This design was run with modified .lib files in place of the original ASAP7 PDK's. Gate delays, capacitances and power were changed (see the excerpt below), so these are not the results of the original ASAP7. The PDK's .lef, .gds and wire RC files are unchanged.

[src/rtl/dsp_mac_lane_pkg.sv]
// Shared types and default sizing for the DSP MAC lane used in Montgomery PE columns.
package dsp_mac_lane_pkg;

    localparam int DEF_K       = 17;
    localparam int DEF_L       = 26;
    localparam int DEF_ACC_W   = 48;
    localparam int DEF_LATENCY = 3;
    localparam int DEF_SHIFT   = 17;

    typedef enum logic [1:0] {
        MODE_MUL    = 2'd0,
        MODE_MULADD = 2'd1,
        MODE_PE     = 2'd2,
        MODE_PE_SH  = 2'd3
    } mode_t;

    // Control that travels alongside each beat down the pipeline.
    typedef struct packed {
        mode_t mode;
        logic  first;
        logic  last;
    } beat_tag_t;

endpackage

[src/rtl/dsp_mac_lane_if.sv]
// Beat-in / result-out stream bundle of one MAC lane; master is the column controller.
interface dsp_mac_lane_if
    import dsp_mac_lane_pkg::*;
#(
    parameter int K     = DEF_K,
    parameter int L     = DEF_L,
    parameter int ACC_W = DEF_ACC_W,
    parameter int SHIFT = DEF_SHIFT
);

    logic             in_valid;
    logic             in_ready;
    mode_t            in_mode;
    logic             in_first;
    logic             in_last;
    logic [L-1:0]     in_a;
    logic [K-1:0]     in_b;
    logic [L-1:0]     in_m;
    logic [K-1:0]     in_q;
    logic [ACC_W-1:0] in_c;
    logic             out_valid;
    logic             out_ready;
    logic [ACC_W-1:0] out_s;
    logic [SHIFT-1:0] out_limb;
    logic             out_last;

    modport master (
        output in_valid, in_mode, in_first, in_last, in_a, in_b, in_m, in_q, in_c, out_ready,
        input  in_ready, out_valid, out_s, out_limb, out_last
    );

    modport slave (
        input  in_valid, in_mode, in_first, in_last, in_a, in_b, in_m, in_q, in_c, out_ready,
        output in_ready, out_valid, out_s, out_limb, out_last
    );

endinterface

[src/rtl/dsp_mac_lane_pipe_reg.sv]
// Stall-enabled register slice (data + valid); one instance per pipeline stage.
module dsp_pipe_reg #(
    parameter int W = 1
) (
    input  logic         clk,
    input  logic         rst_n,
    input  logic         en,
    input  logic         in_valid,
    input  logic [W-1:0] in_data,
    output logic         out_valid,
    output logic [W-1:0] out_data
);

    // NOTE: data is reset together with valid so a freshly reset lane never
    // presents stale operands; the slices are plain flops, so this is cheap.
    always_ff @(posedge clk or negedge rst_n) begin
        if (!rst_n) begin
            out_valid <= 1'b0;
            out_data  <= '0;
        end else if (en) begin
            // NOTE: non-blocking so every slice samples its neighbour's pre-edge value.
            out_valid <= in_valid;
            out_data  <= in_data;
        end
    end

endmodule

[src/rtl/dsp_mac_lane.sv]
// Run-time selectable DSP48-style MAC lane: LATENCY-deep stallable pipe ending in a burst accumulator.
module dsp_mac_lane
    import dsp_mac_lane_pkg::*;
#(
    parameter int K       = DEF_K,
    parameter int L       = DEF_L,
    parameter int ACC_W   = DEF_ACC_W,
    parameter int LATENCY = DEF_LATENCY,
    parameter int SHIFT   = DEF_SHIFT
) (
    input logic            clk,
    input logic            rst_n,
    dsp_mac_lane_if.slave  bus
);

    if (LATENCY < 2 || LATENCY > 6) begin : g_latency_check
        $error("dsp_mac_lane: LATENCY must be within 2..6");
    end

    localparam int TAG_W = $bits(beat_tag_t);
    localparam int S1_W  = TAG_W + 2 * L + 2 * K + ACC_W;
    localparam int P_W   = TAG_W + ACC_W;
    localparam int NP    = LATENCY - 1;  // raw-term taps: combinational head plus LATENCY-2 regs

    logic             stall;
    logic             en;
    logic             acc_valid;
    logic             acc_last;
    logic [ACC_W-1:0] acc;
    logic [ACC_W-1:0] acc_next;

    assign stall = acc_valid && !bus.out_ready;
    assign en    = !stall;

    // Stage 1: register operands and tag.
    beat_tag_t        in_tag;
    logic             s1_valid;
    logic [S1_W-1:0]  s1_data;
    beat_tag_t        s1_tag;
    logic [L-1:0]     s1_a;
    logic [L-1:0]     s1_m;
    logic [K-1:0]     s1_b;
    logic [K-1:0]     s1_q;
    logic [ACC_W-1:0] s1_c;

    assign in_tag = '{mode: bus.in_mode, first: bus.in_first, last: bus.in_last};

    dsp_pipe_reg #(.W(S1_W)) u_stage1 (
        .clk       (clk),
        .rst_n     (rst_n),
        .en        (en),
        .in_valid  (bus.in_valid),
        .in_data   ({in_tag, bus.in_a, bus.in_b, bus.in_m, bus.in_q, bus.in_c}),
        .out_valid (s1_valid),
        .out_data  (s1_data)
    );

    assign {s1_tag, s1_a, s1_b, s1_m, s1_q, s1_c} = s1_data;

    // Raw term; the trailing register chain lets synthesis retime the multipliers into DSP stages.
    logic [ACC_W-1:0] ab;
    logic [ACC_W-1:0] mq;
    logic [ACC_W-1:0] p_raw;

    assign ab = ACC_W'(s1_a) * ACC_W'(s1_b);
    assign mq = ACC_W'(s1_m) * ACC_W'(s1_q);

    always_comb begin
        // NOTE: default assignment first keeps this block free of inferred latches.
        p_raw = ab;
        case (s1_tag.mode)
            MODE_MULADD: p_raw = ab + s1_c;
            MODE_PE:     p_raw = ab + mq + s1_c;
            MODE_PE_SH:  p_raw = ab + mq;
            default:     p_raw = ab;
        endcase
    end

    logic [P_W-1:0] p_data [NP];
    logic [NP-1:0]  p_valid;

    assign p_data[0]  = {s1_tag, p_raw};
    assign p_valid[0] = s1_valid;

    for (genvar i = 1; i < NP; i++) begin : g_p_stage
        dsp_pipe_reg #(.W(P_W)) u_stage (
            .clk       (clk),
            .rst_n     (rst_n),
            .en        (en),
            .in_valid  (p_valid[i-1]),
            .in_data   (p_data[i-1]),
            .out_valid (p_valid[i]),
            .out_data  (p_data[i])
        );
    end

    // Accumulator stage.
    beat_tag_t        t_tag;
    logic [ACC_W-1:0] t_p;
    logic             t_valid;

    assign {t_tag, t_p} = p_data[NP-1];
    assign t_valid      = p_valid[NP-1];

    always_comb begin
        acc_next = acc;
        if (t_tag.first)                   acc_next = t_p;
        else if (t_tag.mode == MODE_PE_SH) acc_next = t_p + (acc >> SHIFT);
        else                               acc_next = acc + t_p;
    end

    // acc resets to 0, so the first beat after reset lands as p whatever its first flag says.
    always_ff @(posedge clk or negedge rst_n) begin
        if (!rst_n) begin
            acc_valid <= 1'b0;
            acc_last  <= 1'b0;
            acc       <= '0;
        end else if (en) begin
            acc_valid <= t_valid;
            if (t_valid) begin
                acc      <= acc_next;
                acc_last <= t_tag.last;
            end
        end
    end

    assign bus.in_ready  = !stall;
    assign bus.out_valid = acc_valid;
    assign bus.out_s     = acc;
    assign bus.out_limb  = acc[SHIFT-1:0];
    assign bus.out_last  = acc_last;

endmodule

[src/flat_wrapper.sv]
// flat-port wrapper written by rule: the top's interface ports become plain ports
module dsp_mac_lane_flat import dsp_mac_lane_pkg::*;
#(
    parameter int K       = DEF_K,
    parameter int L       = DEF_L,
    parameter int ACC_W   = DEF_ACC_W,
    parameter int LATENCY = DEF_LATENCY,
    parameter int SHIFT   = DEF_SHIFT
)
  (clk, rst_n, bus_in_valid, bus_in_mode, bus_in_first, bus_in_last, bus_in_a, bus_in_b, bus_in_m, bus_in_q, bus_in_c, bus_out_ready, bus_in_ready, bus_out_valid, bus_out_s, bus_out_limb, bus_out_last);
  dsp_mac_lane_if #(.K(K), .L(L), .ACC_W(ACC_W), .SHIFT(SHIFT)) bus_i ();
  input logic clk;
  input logic rst_n;
  input wire logic [$bits(bus_i.in_valid)-1:0] bus_in_valid;
  input wire logic [$bits(bus_i.in_mode)-1:0] bus_in_mode;
  input wire logic [$bits(bus_i.in_first)-1:0] bus_in_first;
  input wire logic [$bits(bus_i.in_last)-1:0] bus_in_last;
  input wire logic [$bits(bus_i.in_a)-1:0] bus_in_a;
  input wire logic [$bits(bus_i.in_b)-1:0] bus_in_b;
  input wire logic [$bits(bus_i.in_m)-1:0] bus_in_m;
  input wire logic [$bits(bus_i.in_q)-1:0] bus_in_q;
  input wire logic [$bits(bus_i.in_c)-1:0] bus_in_c;
  input wire logic [$bits(bus_i.out_ready)-1:0] bus_out_ready;
  output wire logic [$bits(bus_i.in_ready)-1:0] bus_in_ready;
  output wire logic [$bits(bus_i.out_valid)-1:0] bus_out_valid;
  output wire logic [$bits(bus_i.out_s)-1:0] bus_out_s;
  output wire logic [$bits(bus_i.out_limb)-1:0] bus_out_limb;
  output wire logic [$bits(bus_i.out_last)-1:0] bus_out_last;
  assign bus_i.in_valid = bus_in_valid;
  assign bus_i.in_mode = bus_in_mode;
  assign bus_i.in_first = bus_in_first;
  assign bus_i.in_last = bus_in_last;
  assign bus_i.in_a = bus_in_a;
  assign bus_i.in_b = bus_in_b;
  assign bus_i.in_m = bus_in_m;
  assign bus_i.in_q = bus_in_q;
  assign bus_i.in_c = bus_in_c;
  assign bus_i.out_ready = bus_out_ready;
  assign bus_in_ready = bus_i.in_ready;
  assign bus_out_valid = bus_i.out_valid;
  assign bus_out_s = bus_i.out_s;
  assign bus_out_limb = bus_i.out_limb;
  assign bus_out_last = bus_i.out_last;
  dsp_mac_lane #(.K(K), .L(L), .ACC_W(ACC_W), .LATENCY(LATENCY), .SHIFT(SHIFT)) u_core (.clk(clk), .rst_n(rst_n), .bus(bus_i));
endmodule
[config.mk]
export PLATFORM = asap7
export DESIGN_NAME = dsp_mac_lane_flat
export DESIGN_NICKNAME = d
export VERILOG_FILES = /design/src/rtl/dsp_mac_lane_pkg.sv /design/src/rtl/dsp_mac_lane_if.sv /design/src/rtl/dsp_mac_lane_pipe_reg.sv /design/src/rtl/dsp_mac_lane.sv /design/src/flat_wrapper.sv
export SDC_FILE = /design/constraint.sdc
export NUM_CORES = 2
export LEC_CHECK = 0
export BUFFER_PORTS_ARGS = -buffer_cell BUFx2_ASAP7_75t_R
export CAP_MARGIN = 20
export CORE_MARGIN = 1
export CORE_UTILIZATION = 43
export CORNER = TC
export DETAILED_ROUTE_END_ITERATION = 12
export HOLD_SLACK_MARGIN = 12.0
export PLACE_DENSITY = 0.73
export SLEW_MARGIN = 20
export SYNTH_ARGS = -nofsm -noshare
export SYNTH_HDL_FRONTEND = slang
export SYNTH_SLANG_ARGS = --single-unit
export TC_NLDM_LIB_FILES = /design/modified/asap7sc7p5t_AO_RVT_TT_nldm_211120.lib /design/modified/asap7sc7p5t_INVBUF_RVT_TT_nldm_220122.lib /design/modified/asap7sc7p5t_OA_RVT_TT_nldm_211120.lib /design/modified/asap7sc7p5t_SIMPLE_RVT_TT_nldm_211120.lib /design/modified/asap7sc7p5t_SEQ_RVT_TT_nldm_220123.lib
[constraint.sdc]
# times in ps, capacitances in fF
create_clock -name clk -period 2330 [get_ports clk]
set_input_delay 116.5 -clock clk [delete_from_list [all_inputs] [get_ports clk]]
set_output_delay 116.5 -clock clk [all_outputs]
set_load 0.5 [all_outputs]
[asap7_excerpts/config.mk]
# Some lines of asap7/config.mk
# A value set with ?= is a default, which the design's own settings replace.
export DONT_USE_CELLS          = *x1p*_ASAP7* *xp*_ASAP7*
export DONT_USE_CELLS          += SDF* ICG*
export MIN_ROUTING_LAYER       ?= M2
export MIN_CLK_ROUTING_LAYER   ?= M4
export MAX_ROUTING_LAYER       ?= M7
[asap7_excerpts/tech.lef]
# Some lines of asap7/lef/asap7_tech_1x_201209.lef
LAYER M1
  TYPE ROUTING ;
  DIRECTION VERTICAL ;
  PITCH 0.036 ;
  WIDTH 0.018 ;
END M1
LAYER M2
  TYPE ROUTING ;
  DIRECTION HORIZONTAL ;
  WIDTH 0.018 ;
  PITCH 0.045 0.036 ;
END M2
LAYER M3
  TYPE ROUTING ;
  DIRECTION VERTICAL ;
  PITCH 0.036 ;
  WIDTH 0.018 ;
END M3
LAYER M4
  TYPE ROUTING ;
  DIRECTION HORIZONTAL ;
  PITCH 0.048 ;
  WIDTH 0.024 ;
END M4
LAYER M5
  TYPE ROUTING ;
  DIRECTION VERTICAL ;
  PITCH 0.048 ;
  WIDTH 0.024 ;
END M5
LAYER M6
  TYPE ROUTING ;
  DIRECTION HORIZONTAL ;
  PITCH 0.064 ;
  WIDTH 0.032 ;
END M6
LAYER M7
  TYPE ROUTING ;
  DIRECTION VERTICAL ;
  PITCH 0.064 ;
  WIDTH 0.032 ;
  TYPE ROUTING ;
  DIRECTION VERTICAL ;
END M7
# Some lines of asap7/lef/asap7sc7p5t_28_R_1x_220121a.lef
SITE asap7sc7p5t
  CLASS CORE ;
  SIZE 0.054 BY 0.270 ;
END asap7sc7p5t
[asap7_excerpts/setRC.tcl]
# Some lines of asap7/setRC.tcl
# kohm/um and fF/um, for estimates until the routed wires are extracted.
set_layer_rc -layer M2 -resistance 4.62311E-02 -capacitance 1.84542E-01
set_layer_rc -layer M3 -resistance 3.63251E-02 -capacitance 1.53955E-01
set_layer_rc -layer M4 -resistance 2.03083E-02 -capacitance 1.89434E-01
set_layer_rc -layer M5 -resistance 1.93005E-02 -capacitance 1.71593E-01
set_layer_rc -layer M6 -resistance 1.18619E-02 -capacitance 1.76146E-01
set_layer_rc -layer M7 -resistance 1.25311E-02 -capacitance 1.47030E-01
set_wire_rc -signal -resistance 3.23151E-02 -capacitance 1.73323E-01
set_wire_rc -clock -resistance 5.13971E-02 -capacitance 1.44549E-01
[asap7_excerpts/modified/cells.lib]
/* Modified .lib (not the original ASAP7 values) */
/* An excerpt, not the whole library; the values are the modified ones that the flow read. It holds,
   for a selection of cell families, the type with the most instances after synthesis. Some cells of
   the worst setup path after layout are included. Delay tables are given for some arcs of that
   path, cut to the rows and columns near its slews and loads. Of an arc's conditions, only those
   that set its delay on the path are kept. Further tables are examples, with their first few index
   points only. All files have the units and conditions of the first. Everything else is left out.
   */
/* /design/modified/asap7sc7p5t_AO_RVT_TT_nldm_211120.lib (modified) */
library (asap7sc7p5t_AO_RVT_TT_nldm_211120) {
  delay_model : table_lookup;
  capacitive_load_unit (1,ff);
  leakage_power_unit : "1pW";
  time_unit : "1ps";
  voltage_unit : "1V";
  nom_voltage : 0.7;
  lu_table_template (delay_template_7x7_x1) {
    variable_1 : input_net_transition;
    variable_2 : total_output_net_capacitance;
  }
  cell (AO21x1_ASAP7_75t_R) {
    area : 0.08748;
    leakage_power () {
      value : 98.2797;
    }
    pin (Y) {
      direction : output;
      function : "(A1 * A2) + (B)";
      max_capacitance : 46.08;
    }
    pin (A1) {
      direction : input;
      capacitance : 0.583826;
    }
    pin (A2) {
      direction : input;
      capacitance : 0.598521;
    }
    pin (B) {
      direction : input;
      capacitance : 0.599274;
    }
  }
  cell (AOI211x1_ASAP7_75t_R) {
    area : 0.17496;
    pin (Y) {
      direction : output;
      function : "(!A1 * !B * !C) + (!A2 * !B * !C)";
      max_capacitance : 46.08;
      timing () {
        related_pin : "B";
        timing_sense : negative_unate;
        timing_type : combinational;
        when : "(!A1 * A2 * !C)";
        cell_rise (delay_template_7x7_x1) {
          index_1 ("10, 20");
          index_2 ("0.72, 1.44, 2.88, 5.76");
          values ( \
            "10.5118, 13.6708, 19.9033, 32.2652", \
            "12.3527, 15.547, 21.7792, 34.1272" \
          );
        }
      }
    }
    pin (A1) {
      direction : input;
      capacitance : 0.86242;
    }
    pin (A2) {
      direction : input;
      capacitance : 0.950311;
    }
    pin (B) {
      direction : input;
      capacitance : 0.924706;
    }
    pin (C) {
      direction : input;
      capacitance : 1.0124;
    }
  }
}
/* /design/modified/asap7sc7p5t_INVBUF_RVT_TT_nldm_220122.lib (modified) */
library (asap7sc7p5t_INVBUF_RVT_TT_nldm_211120) {
  lu_table_template (delay_template_7x7_x1) {
    variable_1 : input_net_transition;
    variable_2 : total_output_net_capacitance;
  }
  cell (BUFx2_ASAP7_75t_R) {
    area : 0.0729;
    leakage_power () {
      value : 171.897;
    }
    pin (Y) {
      direction : output;
      function : "A";
      max_capacitance : 92.16;
      timing () {
        related_pin : "A";
        timing_sense : positive_unate;
        timing_type : combinational;
        cell_rise (delay_template_7x7_x1) {
          index_1 ("5, 10, 20");
          index_2 ("1.44, 2.88");
          values ( \
            "16.4535, 19.6749", \
            "18.1807, 21.3344", \
            "21.3194, 24.4944" \
          );
        }
      }
    }
    pin (A) {
      direction : input;
      capacitance : 0.384681;
    }
  }
  cell (INVx1_ASAP7_75t_R) {
    area : 0.04374;
    leakage_power () {
      value : 50.1356;
    }
    pin (Y) {
      direction : output;
      function : "!A";
      max_capacitance : 46.08;
      timing () {
        related_pin : "A";
        timing_sense : negative_unate;
        timing_type : combinational;
        cell_rise (delay_template_7x7_x1) {
          index_1 ("20, 40, 80");
          index_2 ("1.44, 2.88, 5.76");
          values ( \
            "15.7267, 21.7995, 33.4312", \
            "21.3196, 29.0832, 41.1608", \
            "28.967, 39.9029, 55.9492" \
          );
        }
      }
    }
    pin (A) {
      direction : input;
      capacitance : 0.551736;
    }
  }
}
/* /design/modified/asap7sc7p5t_OA_RVT_TT_nldm_211120.lib (modified) */
library (asap7sc7p5t_OA_RVT_TT_nldm_211120) {
  lu_table_template (delay_template_7x7_x1) {
    variable_1 : input_net_transition;
    variable_2 : total_output_net_capacitance;
  }
  cell (OA211x2_ASAP7_75t_R) {
    area : 0.11664;
    pin (Y) {
      direction : output;
      function : "(A1 * B * C) + (A2 * B * C)";
      max_capacitance : 92.16;
      timing () {
        related_pin : "A1";
        timing_sense : positive_unate;
        timing_type : combinational;
        cell_rise (delay_template_7x7_x1) {
          index_1 ("20, 40");
          index_2 ("1.44, 2.88");
          values ( \
            "22.8818, 25.9837", \
            "27.1847, 30.2991" \
          );
        }
      }
    }
    pin (A1) {
      direction : input;
      capacitance : 0.502735;
    }
    pin (A2) {
      direction : input;
      capacitance : 0.532415;
    }
    pin (B) {
      direction : input;
      capacitance : 0.405626;
    }
    pin (C) {
      direction : input;
      capacitance : 0.416588;
    }
  }
  cell (OA21x2_ASAP7_75t_R) {
    area : 0.10206;
    leakage_power () {
      value : 254.285;
    }
    pin (Y) {
      direction : output;
      function : "(A1 * B) + (A2 * B)";
      max_capacitance : 92.16;
    }
    pin (A1) {
      direction : input;
      capacitance : 0.571325;
    }
    pin (A2) {
      direction : input;
      capacitance : 0.602438;
    }
    pin (B) {
      direction : input;
      capacitance : 0.589834;
    }
  }
}
/* /design/modified/asap7sc7p5t_SIMPLE_RVT_TT_nldm_211120.lib (modified) */
library (asap7sc7p5t_SIMPLE_RVT_TT_nldm_211120) {
  lu_table_template (delay_template_7x7_x1) {
    variable_1 : input_net_transition;
    variable_2 : total_output_net_capacitance;
  }
  power_lut_template (power_template_7x7_x1) {
    variable_1 : input_transition_time;
    variable_2 : total_output_net_capacitance;
  }
  cell (AND2x2_ASAP7_75t_R) {
    area : 0.08748;
    leakage_power () {
      value : 124.322;
    }
    pin (Y) {
      direction : output;
      function : "(A * B)";
      max_capacitance : 92.16;
    }
    pin (A) {
      direction : input;
      capacitance : 0.492993;
    }
    pin (B) {
      direction : input;
      capacitance : 0.536848;
    }
  }
  cell (AND3x1_ASAP7_75t_R) {
    area : 0.08748;
    pin (Y) {
      direction : output;
      function : "(A * B * C)";
      max_capacitance : 46.08;
      timing () {
        related_pin : "A";
        timing_sense : positive_unate;
        timing_type : combinational;
        cell_rise (delay_template_7x7_x1) {
          index_1 ("10, 20, 40");
          index_2 ("0.72, 1.44");
          values ( \
            "26.9108, 31.3533", \
            "30.2355, 34.5503", \
            "35.8881, 40.3324" \
          );
        }
      }
    }
    pin (A) {
      direction : input;
      capacitance : 0.60155;
    }
    pin (B) {
      direction : input;
      capacitance : 0.564075;
    }
    pin (C) {
      direction : input;
      capacitance : 0.563336;
    }
  }
  cell (FAx1_ASAP7_75t_R) {
    area : 0.20412;
    leakage_power () {
      value : 286.455;
    }
    pin (CON) {
      direction : output;
      function : "(!A * !B) + (!A * !CI) + (!B * !CI)";
      max_capacitance : 46.08;
      internal_power () {
        related_pin : "CI";
        when : "(!A * B)";
        rise_power (power_template_7x7_x1) {
          index_1 ("5, 10, 20");
          index_2 ("0.72, 1.44, 2.88");
          values ( \
            "0.134822, 0.135345, 0.135841", \
            "0.133868, 0.134329, 0.134939", \
            "0.130958, 0.132356, 0.13322" \
          );
        }
      }
    }
    pin (SN) {
      direction : output;
      function : "(A * B * !CI) + (A * !B * CI) + (!A * B * CI) + (!A * !B * !CI)";
      max_capacitance : 46.08;
      timing () {
        related_pin : "B";
        timing_sense : positive_unate;
        timing_type : combinational;
        when : "(!A * CI)";
        cell_rise (delay_template_7x7_x1) {
          index_1 ("10, 20");
          index_2 ("1.44, 2.88, 5.76, 11.52");
          values ( \
            "36.2503, 55.3081, 93.2122, 168.834", \
            "38.0318, 57.1752, 95.1562, 170.817" \
          );
        }
      }
    }
    pin (A) {
      direction : input;
      capacitance : 1.71734;
    }
    pin (B) {
      direction : input;
      capacitance : 1.87691;
    }
    pin (CI) {
      direction : input;
      capacitance : 1.40479;
    }
  }
  cell (NAND2x1_ASAP7_75t_R) {
    area : 0.08748;
    leakage_power () {
      value : 114.957;
    }
    pin (Y) {
      direction : output;
      function : "(!A) + (!B)";
      max_capacitance : 46.08;
    }
    pin (A) {
      direction : input;
      capacitance : 0.891165;
    }
    pin (B) {
      direction : input;
      capacitance : 0.891298;
    }
  }
  cell (NAND3x1_ASAP7_75t_R) {
    area : 0.16038;
    pin (Y) {
      direction : output;
      function : "(!A) + (!B) + (!C)";
      max_capacitance : 46.08;
      timing () {
        related_pin : "A";
        timing_sense : negative_unate;
        timing_type : combinational;
        cell_fall (delay_template_7x7_x1) {
          index_1 ("10, 20, 40");
          index_2 ("1.44, 2.88");
          values ( \
            "12.0637, 16.6861", \
            "15.1479, 20.2885", \
            "19.2141, 26.0335" \
          );
        }
      }
    }
    pin (A) {
      direction : input;
      capacitance : 1.16422;
    }
    pin (B) {
      direction : input;
      capacitance : 1.1343;
    }
    pin (C) {
      direction : input;
      capacitance : 1.0872;
    }
  }
  cell (NOR2x1_ASAP7_75t_R) {
    area : 0.08748;
    leakage_power () {
      value : 110.785;
    }
    pin (Y) {
      direction : output;
      function : "(!A * !B)";
      max_capacitance : 46.08;
      internal_power () {
        related_pin : "B";
        rise_power (power_template_7x7_x1) {
          index_1 ("5, 10, 20");
          index_2 ("0.72, 1.44, 2.88");
          values ( \
            "0.202992, 0.20697, 0.209829", \
            "0.196556, 0.202678, 0.204376", \
            "0.192138, 0.1954, 0.199024" \
          );
        }
      }
    }
    pin (A) {
      direction : input;
      capacitance : 0.89121;
    }
    pin (B) {
      direction : input;
      capacitance : 0.90529;
    }
  }
  cell (NOR3x2_ASAP7_75t_R) {
    area : 0.2916;
    pin (Y) {
      direction : output;
      function : "(!A * !B * !C)";
      max_capacitance : 92.16;
      timing () {
        related_pin : "B";
        timing_sense : negative_unate;
        timing_type : combinational;
        cell_rise (delay_template_7x7_x1) {
          index_1 ("20, 40, 80");
          index_2 ("1.44, 2.88, 5.76");
          values ( \
            "14.2019, 17.1435, 22.5023", \
            "17.0919, 20.6156, 26.8649", \
            "20.7231, 25.3163, 33.0582" \
          );
        }
      }
    }
    pin (A) {
      direction : input;
      capacitance : 2.36994;
    }
    pin (B) {
      direction : input;
      capacitance : 2.31768;
    }
    pin (C) {
      direction : input;
      capacitance : 2.13803;
    }
  }
  cell (OR2x2_ASAP7_75t_R) {
    area : 0.08748;
    leakage_power () {
      value : 235.792;
    }
    pin (Y) {
      direction : output;
      function : "(A) + (B)";
      max_capacitance : 92.16;
    }
    pin (A) {
      direction : input;
      capacitance : 0.374971;
    }
    pin (B) {
      direction : input;
      capacitance : 0.385365;
    }
  }
  cell (OR3x1_ASAP7_75t_R) {
    area : 0.08748;
    pin (Y) {
      direction : output;
      function : "(A) + (B) + (C)";
      max_capacitance : 46.08;
      timing () {
        related_pin : "C";
        timing_sense : positive_unate;
        timing_type : combinational;
        cell_rise (delay_template_7x7_x1) {
          index_1 ("10, 20");
          index_2 ("0.72, 1.44, 2.88");
          values ( \
            "12.3307, 14.7524, 19.2823", \
            "14.748, 17.1357, 21.6582" \
          );
        }
      }
    }
    pin (A) {
      direction : input;
      capacitance : 0.437717;
    }
    pin (B) {
      direction : input;
      capacitance : 0.409266;
    }
    pin (C) {
      direction : input;
      capacitance : 0.409478;
    }
  }
  cell (TIEHIx1_ASAP7_75t_R) {
    area : 0.04374;
    leakage_power () {
      value : 0.982053;
    }
    pin (H) {
      direction : output;
      function : "1";
    }
  }
  cell (XNOR2x2_ASAP7_75t_R) {
    area : 0.16038;
    leakage_power () {
      value : 354.805;
    }
    pin (Y) {
      direction : output;
      function : "(A * B) + (!A * !B)";
      max_capacitance : 92.16;
    }
    pin (A) {
      direction : input;
      capacitance : 0.894843;
    }
    pin (B) {
      direction : input;
      capacitance : 0.86512;
    }
  }
  cell (XOR2x2_ASAP7_75t_R) {
    area : 0.16038;
    pin (Y) {
      direction : output;
      function : "(A * !B) + (!A * B)";
      max_capacitance : 92.16;
      timing () {
        related_pin : "A";
        timing_sense : negative_unate;
        timing_type : combinational;
        when : "B";
        cell_rise (delay_template_7x7_x1) {
          index_1 ("40, 80");
          index_2 ("1.44, 2.88");
          values ( \
            "30.8319, 33.6073", \
            "36.2933, 39.0541" \
          );
        }
      }
    }
    pin (A) {
      direction : input;
      capacitance : 0.84717;
    }
    pin (B) {
      direction : input;
      capacitance : 0.894269;
    }
  }
}
/* /design/modified/asap7sc7p5t_SEQ_RVT_TT_nldm_220123.lib (modified) */
library (asap7sc7p5t_SEQ_RVT_TT_nldm_220123) {
  lu_table_template (delay_template_7x7) {
    variable_1 : input_net_transition;
    variable_2 : total_output_net_capacitance;
  }
  power_lut_template (passive_power_template_7x1) {
    variable_1 : input_transition_time;
  }
  cell (DFFASRHQNx1_ASAP7_75t_R) {
    area : 0.37908;
    leakage_power () {
      value : 352.037;
    }
    pin (QN) {
      direction : output;
      function : "IQN";
      max_capacitance : 46.08;
      timing () {
        related_pin : "CLK";
        timing_sense : non_unate;
        timing_type : rising_edge;
        cell_rise (delay_template_7x7) {
          index_1 ("10, 20, 40");
          index_2 ("11.52, 23.04, 46.08");
          values ( \
            "101.963, 146.586, 234.886", \
            "105.241, 149.713, 238.309", \
            "110.628, 155.252, 243.554" \
          );
        }
      }
    }
    pin (CLK) {
      direction : input;
      capacitance : 0.416609;
      internal_power () {
        when : "(!D * !RESETN * !SETN * !QN)";
        rise_power (passive_power_template_7x1) {
          index_1 ("5, 10");
          values ( \
            "0.19225, 0.190158" \
          );
        }
      }
    }
    pin (D) {
      direction : input;
      capacitance : 0.505511;
    }
    pin (RESETN) {
      direction : input;
      capacitance : 0.665811;
    }
    pin (SETN) {
      direction : input;
      capacitance : 0.971505;
    }
    ff (IQN,IQNN) {
      clear : "!SETN";
      clocked_on : "CLK";
      next_state : "!D";
      preset : "!RESETN";
    }
  }
}
The following results are with the modified .lib, not the original.
After elaboration in Yosys (flattened, before gate mapping)
Cells that the tools add are included.
{"block": "totals", "regBits": 242, "in_bits": 142, "output_inout_bits": 68, "word_cells": 26}
{"block": "op_classes", "addsub": 5, "multipliers": 2, "eq_ne": 4, "n_mux": 3, "bitwise": 1, "n_reduce_logical": 4}
{"cell": "48-bit case mux with 3 select lines", "n": 1}
{"cell": "48-bit adder", "n": 2}
{"cell": "48-bit two-way mux", "n": 2}
{"cell": "26-bit by 17-bit multiplier with 43-bit output", "n": 2}
{"cell": "43-bit by 48-bit adder with 48-bit output", "n": 1}
{"cell": "48-bit by 31-bit adder with 48-bit output", "n": 1}
{"cell": "43-bit by 43-bit adder with 44-bit output", "n": 1}
{"cell": "2-bit == test (second input constant)", "n": 3}
{"cell": "2-bit by 1-bit == test with 1-bit output (second input constant)", "n": 1}
{"cell": "1-bit logical NOT", "n": 2}
{"cell": "2-bit AND reduction", "n": 1}
{"cell": "1-bit logical AND", "n": 1}
{"cell": "1-bit inverter", "n": 1}

Depth between registers and ports, before layout
{"block": "depth", "depth_word": 4, "depth_mapped": 60, "depth_no_buf": 56}

Modules after synthesis
A second synthesis with hierarchy kept.
{"block": "unflattened", "hier_cells": 6506, "hier_area_um2": 714.289}
{"module": "dsp_mac_lane", "n_inst": 1, "cells_each": 5693, "area_each_um2": 593.960, "seq_area_each_um2": 18.954}
{"module": "dsp_pipe_reg at u_core.u_stage1", "n_inst": 1, "cells_each": 588, "area_each_um2": 86.430, "seq_area_each_um2": 52.692}
{"module": "dsp_pipe_reg at u_core.g_p_stage[1].u_stage", "n_inst": 1, "cells_each": 225, "area_each_um2": 33.898, "seq_area_each_um2": 20.091}

Worst setup path after synthesis
Ideal clock, no wire load.
{"block": "synth_timing", "kind": "flip-flop to flip-flop", "from": "register u_core.u_stage1.out_data[109]", "to": "register u_core.g_p_stage[1].u_stage.out_data[47]", "setup_ps": 17.6, "arrival_time_ps": 1395.4, "t_required_ps": 2312.4, "path_slack_ps": 917.0, "stages_incl_launch_ff": 59, "path_buffers": 5, "period_less_slack_ps": 1413.0, "cell_sequence": "DFFASRHQNx1 > BUFx4f > BUFx2 > BUFx2 > OR4x1 > INVx1 > FAx1 > INVx1 > FAx1 > INVx1 > FAx1 > OR3x1 > BUFx2 > FAx1 > INVx1 > FAx1 > FAx1 > AND2x2 > (+23 left out) > AND3x1 > OAI21x1 > AND3x1 > MAJx2 > OA211x2 > OA31x2 > OA211x2 > AOI211x1 > OA211x2 > OR4x1 > NAND3x1 > OAI21x1 > AO221x1 > AO31x2 > MAJx2 > AND4x1 > OR3x1 > BUFx6f"}
{"block": "synth_via", "elab_chain_len": 4, "word_cells_on_any_way": 5, "cone_classes": "add/sub (3); mul (1); mux (1)"}
{"item": "from (decl)", "line": "dsp_mac_lane_pipe_reg.sv:11", "source": "output logic [W-1:0] out_data"}
{"item": "from (signal assigned)", "line": "dsp_mac_lane_pipe_reg.sv:23", "source": "out_data <= in_data;"}
{"item": "26-bit by 17-bit multiplier with 43-bit output *", "line": "dsp_mac_lane.sv:65", "source": "assign ab = ACC_W'(s1_a) * ACC_W'(s1_b);"}
{"item": "43-bit by 43-bit adder with 44-bit output", "line": "dsp_mac_lane.sv:73", "source": "MODE_PE: p_raw = ab + mq + s1_c;"}
{"item": "48-bit adder", "line": "dsp_mac_lane.sv:73"}
{"item": "48-bit case mux with 3 select lines *", "line": "dsp_mac_lane.sv:71", "source": "case (s1_tag.mode)"}
{"item": "to (signal assigned)", "line": "dsp_mac_lane_pipe_reg.sv:23"}
{"item": "to (decl)", "line": "dsp_mac_lane_pipe_reg.sv:11"}
Mark *: on every way between the ends. The rest lies on a longest branch, timed or not.
A chain may end at the register's enable or synchronous reset.

Worst setup path in the final report
{"block": "layout_timing", "from": "register u_core.u_stage1.out_data[108]", "to": "register u_core.g_p_stage[1].u_stage.out_data[47]"}
Same word-level chain as after synthesis.

The excerpt's cells in the synthesized netlist
{"lib_cell": "INVx1", "n": 1467, "area_um2": 64.167}
{"lib_cell": "NOR2x1", "n": 1048, "area_um2": 91.679}
{"lib_cell": "FAx1", "n": 760, "area_um2": 155.131}
{"lib_cell": "BUFx2", "n": 438, "area_um2": 31.930}
{"lib_cell": "AO21x1", "n": 354, "area_um2": 30.968}
{"lib_cell": "XNOR2x2", "n": 259, "area_um2": 41.538}
{"lib_cell": "DFFASRHQNx1", "n": 242, "area_um2": 91.737}
{"lib_cell": "AND2x2", "n": 213, "area_um2": 18.633}
{"lib_cell": "XOR2x2", "n": 166, "area_um2": 26.623}
{"lib_cell": "OR2x2", "n": 159, "area_um2": 13.909}
{"lib_cell": "NAND2x1", "n": 153, "area_um2": 13.384}
{"lib_cell": "OA21x2", "n": 147, "area_um2": 15.003}
{"lib_cell": "OR3x1", "n": 110, "area_um2": 9.623}
{"lib_cell": "AND3x1", "n": 70, "area_um2": 6.124}
{"lib_cell": "OA211x2", "n": 68, "area_um2": 7.932}
{"lib_cell": "AOI211x1", "n": 9, "area_um2": 1.575}
{"lib_cell": "NAND3x1", "n": 8, "area_um2": 1.283}
{"lib_cell": "NOR3x2", "n": 3, "area_um2": 0.875}
{"lib_cell": "TIEHIx1", "n": 1, "area_um2": 0.044}
{"lib_cell": "other types (33)", "n": 501, "area_um2": 67.622}
{"lib_cell": "all cells", "n": 6176, "area_um2": 689.780}

Worst setup path after layout, arc by arc
Loads are pin plus wire capacitance. Wire resistance can move a delay away from a plain table lookup.
{"block": "layout_path_start", "kind": "flip-flop to flip-flop", "launch_clock_arrival_ps": 87.3}
{"lib_cell": "DFFASRHQNx1", "pins": "CLK -> QN", "edges": "rise -> rise", "wire_delay_in_ps": 0.0, "input_transition_ps": 13.5, "load_cap_fF": 22.66, "cell_delay_ps": 142.0, "t_out_ps": 229.3}
{"lib_cell": "NOR2x1", "pins": "B -> Y", "edges": "rise -> fall", "wire_delay_in_ps": 7.9, "input_transition_ps": 214.5, "load_cap_fF": 1.93, "cell_delay_ps": 40.2, "t_out_ps": 277.3}
{"lib_cell": "FAx1", "pins": "B -> SN", "edges": "fall -> fall", "wire_delay_in_ps": 0.1, "input_transition_ps": 47.0, "load_cap_fF": 0.76, "cell_delay_ps": 37.4, "t_out_ps": 314.8}
{"lib_cell": "INVx1", "pins": "A -> Y", "edges": "fall -> rise", "wire_delay_in_ps": 0.1, "input_transition_ps": 22.8, "load_cap_fF": 1.95, "cell_delay_ps": 18.7, "t_out_ps": 333.6}
{"lib_cell": "FAx1", "pins": "B -> SN", "edges": "rise -> fall", "wire_delay_in_ps": 0.1, "input_transition_ps": 23.5, "load_cap_fF": 3.28, "cell_delay_ps": 66.6, "t_out_ps": 400.3}
{"lib_cell": "NOR3x2", "pins": "B -> Y", "edges": "fall -> rise", "wire_delay_in_ps": 0.5, "input_transition_ps": 74.7, "load_cap_fF": 5.11, "cell_delay_ps": 30.3, "t_out_ps": 431.1}
{"lib_cell": "FAx1", "pins": "B -> SN", "edges": "rise -> fall", "wire_delay_in_ps": 0.4, "input_transition_ps": 44.2, "load_cap_fF": 1.86, "cell_delay_ps": 52.5, "t_out_ps": 484.0}
{"lib_cell": "XOR2x2", "pins": "A -> Y", "edges": "fall -> rise", "wire_delay_in_ps": 0.2, "input_transition_ps": 44.7, "load_cap_fF": 1.92, "cell_delay_ps": 32.4, "t_out_ps": 516.5}
{"lib_cell": "FAx1", "pins": "B -> SN", "edges": "rise -> rise", "wire_delay_in_ps": 0.1, "input_transition_ps": 11.2, "load_cap_fF": 5.55, "cell_delay_ps": 89.5, "t_out_ps": 606.1}
{"lib_cell": "OR2x2", "pins": "B -> Y", "edges": "rise -> rise", "wire_delay_in_ps": 0.7, "input_transition_ps": 126.6, "load_cap_fF": 0.67, "cell_delay_ps": 30.9, "t_out_ps": 637.7}
{"lib_cell": "OA22x2", "pins": "A2 -> Y", "edges": "rise -> rise", "wire_delay_in_ps": 0.0, "input_transition_ps": 9.2, "load_cap_fF": 2.24, "cell_delay_ps": 18.6, "t_out_ps": 656.3}
{"lib_cell": "AND3x1", "pins": "A -> Y", "edges": "rise -> rise", "wire_delay_in_ps": 0.2, "input_transition_ps": 13.3, "load_cap_fF": 1.03, "cell_delay_ps": 29.9, "t_out_ps": 686.4}
{"lib_cell": "(+26 left out)"}
{"lib_cell": "OA31x2", "pins": "A1 -> Y", "edges": "fall -> fall", "wire_delay_in_ps": 0.5, "input_transition_ps": 14.4, "load_cap_fF": 2.98, "cell_delay_ps": 22.6, "t_out_ps": 1415.7}
{"lib_cell": "OA211x2", "pins": "A1 -> Y", "edges": "fall -> fall", "wire_delay_in_ps": 0.2, "input_transition_ps": 14.2, "load_cap_fF": 2.10, "cell_delay_ps": 26.7, "t_out_ps": 1442.6}
{"lib_cell": "AOI211x1", "pins": "B -> Y", "edges": "fall -> rise", "wire_delay_in_ps": 0.2, "input_transition_ps": 13.4, "load_cap_fF": 2.54, "cell_delay_ps": 18.9, "t_out_ps": 1461.7}
{"lib_cell": "OA211x2", "pins": "A1 -> Y", "edges": "rise -> rise", "wire_delay_in_ps": 0.4, "input_transition_ps": 31.5, "load_cap_fF": 1.45, "cell_delay_ps": 25.4, "t_out_ps": 1487.5}
{"lib_cell": "OR4x1", "pins": "C -> Y", "edges": "rise -> rise", "wire_delay_in_ps": 0.1, "input_transition_ps": 10.8, "load_cap_fF": 1.49, "cell_delay_ps": 15.2, "t_out_ps": 1502.7}
{"lib_cell": "NAND3x1", "pins": "A -> Y", "edges": "rise -> fall", "wire_delay_in_ps": 0.2, "input_transition_ps": 13.0, "load_cap_fF": 2.28, "cell_delay_ps": 15.7, "t_out_ps": 1518.6}
{"lib_cell": "OAI21x1", "pins": "A1 -> Y", "edges": "fall -> rise", "wire_delay_in_ps": 0.3, "input_transition_ps": 22.9, "load_cap_fF": 2.48, "cell_delay_ps": 17.1, "t_out_ps": 1536.0}
{"lib_cell": "AO221x1", "pins": "B2 -> Y", "edges": "rise -> rise", "wire_delay_in_ps": 0.4, "input_transition_ps": 23.2, "load_cap_fF": 3.29, "cell_delay_ps": 28.5, "t_out_ps": 1564.9}
{"lib_cell": "AO31x2", "pins": "A1 -> Y", "edges": "rise -> rise", "wire_delay_in_ps": 0.5, "input_transition_ps": 26.5, "load_cap_fF": 1.89, "cell_delay_ps": 20.4, "t_out_ps": 1585.7}
{"lib_cell": "MAJx2", "pins": "C -> Y", "edges": "rise -> rise", "wire_delay_in_ps": 0.2, "input_transition_ps": 11.4, "load_cap_fF": 3.71, "cell_delay_ps": 22.6, "t_out_ps": 1608.6}
{"lib_cell": "AND4x1", "pins": "D -> Y", "edges": "rise -> rise", "wire_delay_in_ps": 0.3, "input_transition_ps": 17.2, "load_cap_fF": 0.47, "cell_delay_ps": 35.0, "t_out_ps": 1643.9}
{"lib_cell": "OR3x1", "pins": "C -> Y", "edges": "rise -> rise", "wire_delay_in_ps": 0.0, "input_transition_ps": 15.4, "load_cap_fF": 0.55, "cell_delay_ps": 13.1, "t_out_ps": 1657.0}
{"block": "layout_path_end", "arrival_time_ps": 1657.0, "t_required_ps": 2397.7, "path_slack_ps": 740.7}

The following results are with the modified .lib, not the original.
==> impl_metrics.toml <==
[status]
status = "complete, no violations"

[worst_setup_path]
worst-r2r-cell-count = 49
crit_start = "u_core.u_stage1.out_data[108]"
crit_end = "u_core.g_p_stage[1].u_stage.out_data[47]"
worst_setup_path_end_kind = "flop"
cp_common_cell = "FAx1"
worst_path_largest_cell_delay_ps = 142
reg2reg_slack_ps = 741
worst_ep_required_time_ps = 2398
path_class = "reg2reg"
worstReg2RegEnd = "u_core.g_p_stage[1].u_stage.out_data[47]"
arrival_ps = 1657
startpoint_type = "flop"
worstPathMaxFanout = 25
crit_slowest_cell = "DFFASRHQNx1"
timing.rr.start = "u_core.u_stage1.out_data[108]"

[sta]
worst_pin_slew_ps = 260
tns_ps = 0
relSlewSlack = 0.189
rsz0062_at_grt = "no"
fin_skew_ps = 10.6
hold_viol = 0
setup_viol = 0
layout_worst_path_cycle_share = 0.682
clock.fmax_mhz = 629
slew_viol_final = 0
fin_crit_ps = 1589
hold_ws_ps = 36.2

[yosys]
synth_top_area_share = 0.225
synthTopCellsByArea = "FAx1 (22%), DFFASRHQNx1 (13%), NOR2x1 (13%)"
ys_warn_count = 1
synth_ff_type = "DFFASRHQNx1"
synth_top_area_cell = "FAx1"
synthesis.instances = 6176
async_flop_share = 1.00
yosysSeqAreaShare = 0.133
synth_area_um2 = 690
ys_ff_latch = 242
yosysMostFrequentCell = "INVx1"
synth.distinct_cells = 52
synthTopCellsByCount = "INVx1 (1467), NOR2x1 (1048), FAx1 (760), BUFx2 (438), AO21x1 (354)"
syn-mean-instance-area_um2 = 0.112

[floorplan]
start_util = 0.431
fp.dieW_um = 42.1
core_um2 = 1600
die_h_um = 42.1
rows = 148
dieArea_um2 = 1770
io_pins = 210

[placement]
gp_congestion = 0.621
dp_hpwl_um = 13000
place_area_um2 = 699
port_buffers = 209

[drt]
dr.first_iter.drc_count = 1341
wl_m4_um = 2270
wirelength_um = 16100
vias = 48362
wl_m2_um = 4990
firstDrtPassIters = 4
detail-route-antenna-nets = 0
wl_per_cell_um = 2.42
viasPerCell = 7.26
drc = 0
m3_length_um = 8330

[layout]
nets = 7178
fillers = 7957
n_antenna_cell = 0
drive_gt1_frac = 0.247
area_delta_synth_final_pct = 3.01
final_area_um2 = 711

[cts]
clk_pin_slew_worst_paths_ps = 14
postCtsSetupBuffers = 0
htreeDepth = 1
clk_path_buf_depth = 3
cts_sinks = 242
cts_buffers = 22
cts_resized = 0
root_buffer = "BUFx8"
clock_latency_ps = 91
cts_tree = "done"

[grt]
grt-ovfl-total = 0
grt_pass1_wl_um = 25200
grt_pass1_vias = 46717
grt.total_usage = 0.111
grt_max_degree = 95

[worst_hold_path]
min_path_type = "in2async"

[run]
cap_violations = 0
[layout make-up]
type | instances | area [um2] | share of cell area
clock buffers | 31 | 8.72 | 0.0123
clock inverters | 9 | 1.60 | 0.00226
inverters | 1467 | 64.2 | 0.0904
multi-input cells | 4015 | 500 | 0.704
flip-flops and latches | 242 | 91.7 | 0.129
well taps | 371 | 10.8 | 0.0152
tie cells | 242 | 10.6 | 0.0149
repair buffers | 286 | 22.6 | 0.0317
[per-layer routing]
layer	GRT usage	vias up	part of all wire
M1	-	16692	-
M2	0.243	27917	0.31
M3	0.238	3424	0.52
M4	0.0373	327	0.14
M5	0.0203	2	0.032
M6	0	0	0.000062
M7	0	-	0
[sequential cells by signal (all words and copies together) (netlist names)]
| signal | flops |
|---|---|
| u_core.u_stage1.out_data | 138 |
| u_core.g_p_stage.u_stage.out_data | 52 |
| u_core.bus.out_s | 48 |
| u_core.bus.out_last | 1 |
| u_core.bus.out_valid | 1 |
| u_core.g_p_stage.u_stage.out_valid | 1 |
| u_core.u_stage1.out_valid | 1 |
[logic make-up after synthesis]
| group | share of synthesized area |
|---|---|
| compound gates | 0.136 |
| xor+xnor | 0.102 |
| fa+ha+maj | 0.250 |
| buf+inv | 0.142 |
| flops | 0.133 |
| other cells | 0.0000634 |
| simple gates | 0.238 |
[placed cells by master (no fill, tap or decap), drive strengths merged, types with 3 or more instances in the layout]
| cell | instances |
|---|---|
| INV | 1474 |
| NOR2 | 1053 |
| FA | 760 |
| AO21 | 358 |
| BUF | 317 |
| XNOR2 | 267 |
| DFFASRHQN | 242 |
| TIEHI | 242 |
| AND2 | 215 |
| XOR2 | 169 |
| OR2 | 159 |
| NAND2 | 153 |
| OA21 | 147 |
| MAJ | 130 |
| OR3 | 111 |
| AND3 | 70 |
| OA211 | 68 |
| OAI21 | 63 |
| AOI21 | 55 |
| AO221 | 43 |
| OR4 | 39 |
| AO32 | 24 |
| OA22 | 19 |
| AO211 | 13 |
| OA222 | 13 |
| OA31 | 10 |
| AO22 | 10 |
| NOR3 | 10 |
| AOI211 | 9 |
| NAND3 | 9 |
| OAI22 | 7 |
| AND4 | 7 |
| OR5 | 5 |
| AO31 | 4 |
| AND5 | 4 |
| OA33 | 3 |
| AO222 | 3 |
[stage by stage]
stage	cells	util	setup WS, ps
after floorplan	6417	-	917
after global placement	6619	0.437	781
after detailed placement	6619	0.437	761
after CTS	6659	0.444	754
after global routing	6663	0.444	680
final	6663	0.444	741
[how the worst min path moves through the flow]
stage,start,endpoint,slack [ps],cells past startpoint
2_1_floorplan,u_core.u_stage1.out_valid,u_core.g_p_stage[1].u_stage.out_valid,53,1
3_3_place_gp,u_core.u_stage1.out_data[134],u_core.g_p_stage[1].u_stage.out_data[48],55,1
3_5_place_dp,u_core.u_stage1.out_data[134],u_core.g_p_stage[1].u_stage.out_data[48],55,1
4_1_cts,rst_n,u_core.u_stage1.out_data[69],19,1
5_1_grt,rst_n,u_core.u_stage1.out_data[69],27,2
6_report,rst_n,u_core.u_stage1.out_data[69],36,2
[worst max-delay path: cells and delay by family (launching register included)]
kind | cells | cell delay [ps]
buf+inv | 5 | 88
flops | 1 | 142
simple gates | 13 | 341
compound gates | 13 | 282
xor+xnor | 3 | 86
fa+ha+maj | 15 | 613
[timing repair]
item,CTS,global route
hold endpoints to repair,0,2
hold buffers,0,1
setup endpoints to repair,0,0
Power is not shown: default switching activity piles up to over one toggle a cycle in this logic, so the estimate is an artifact.
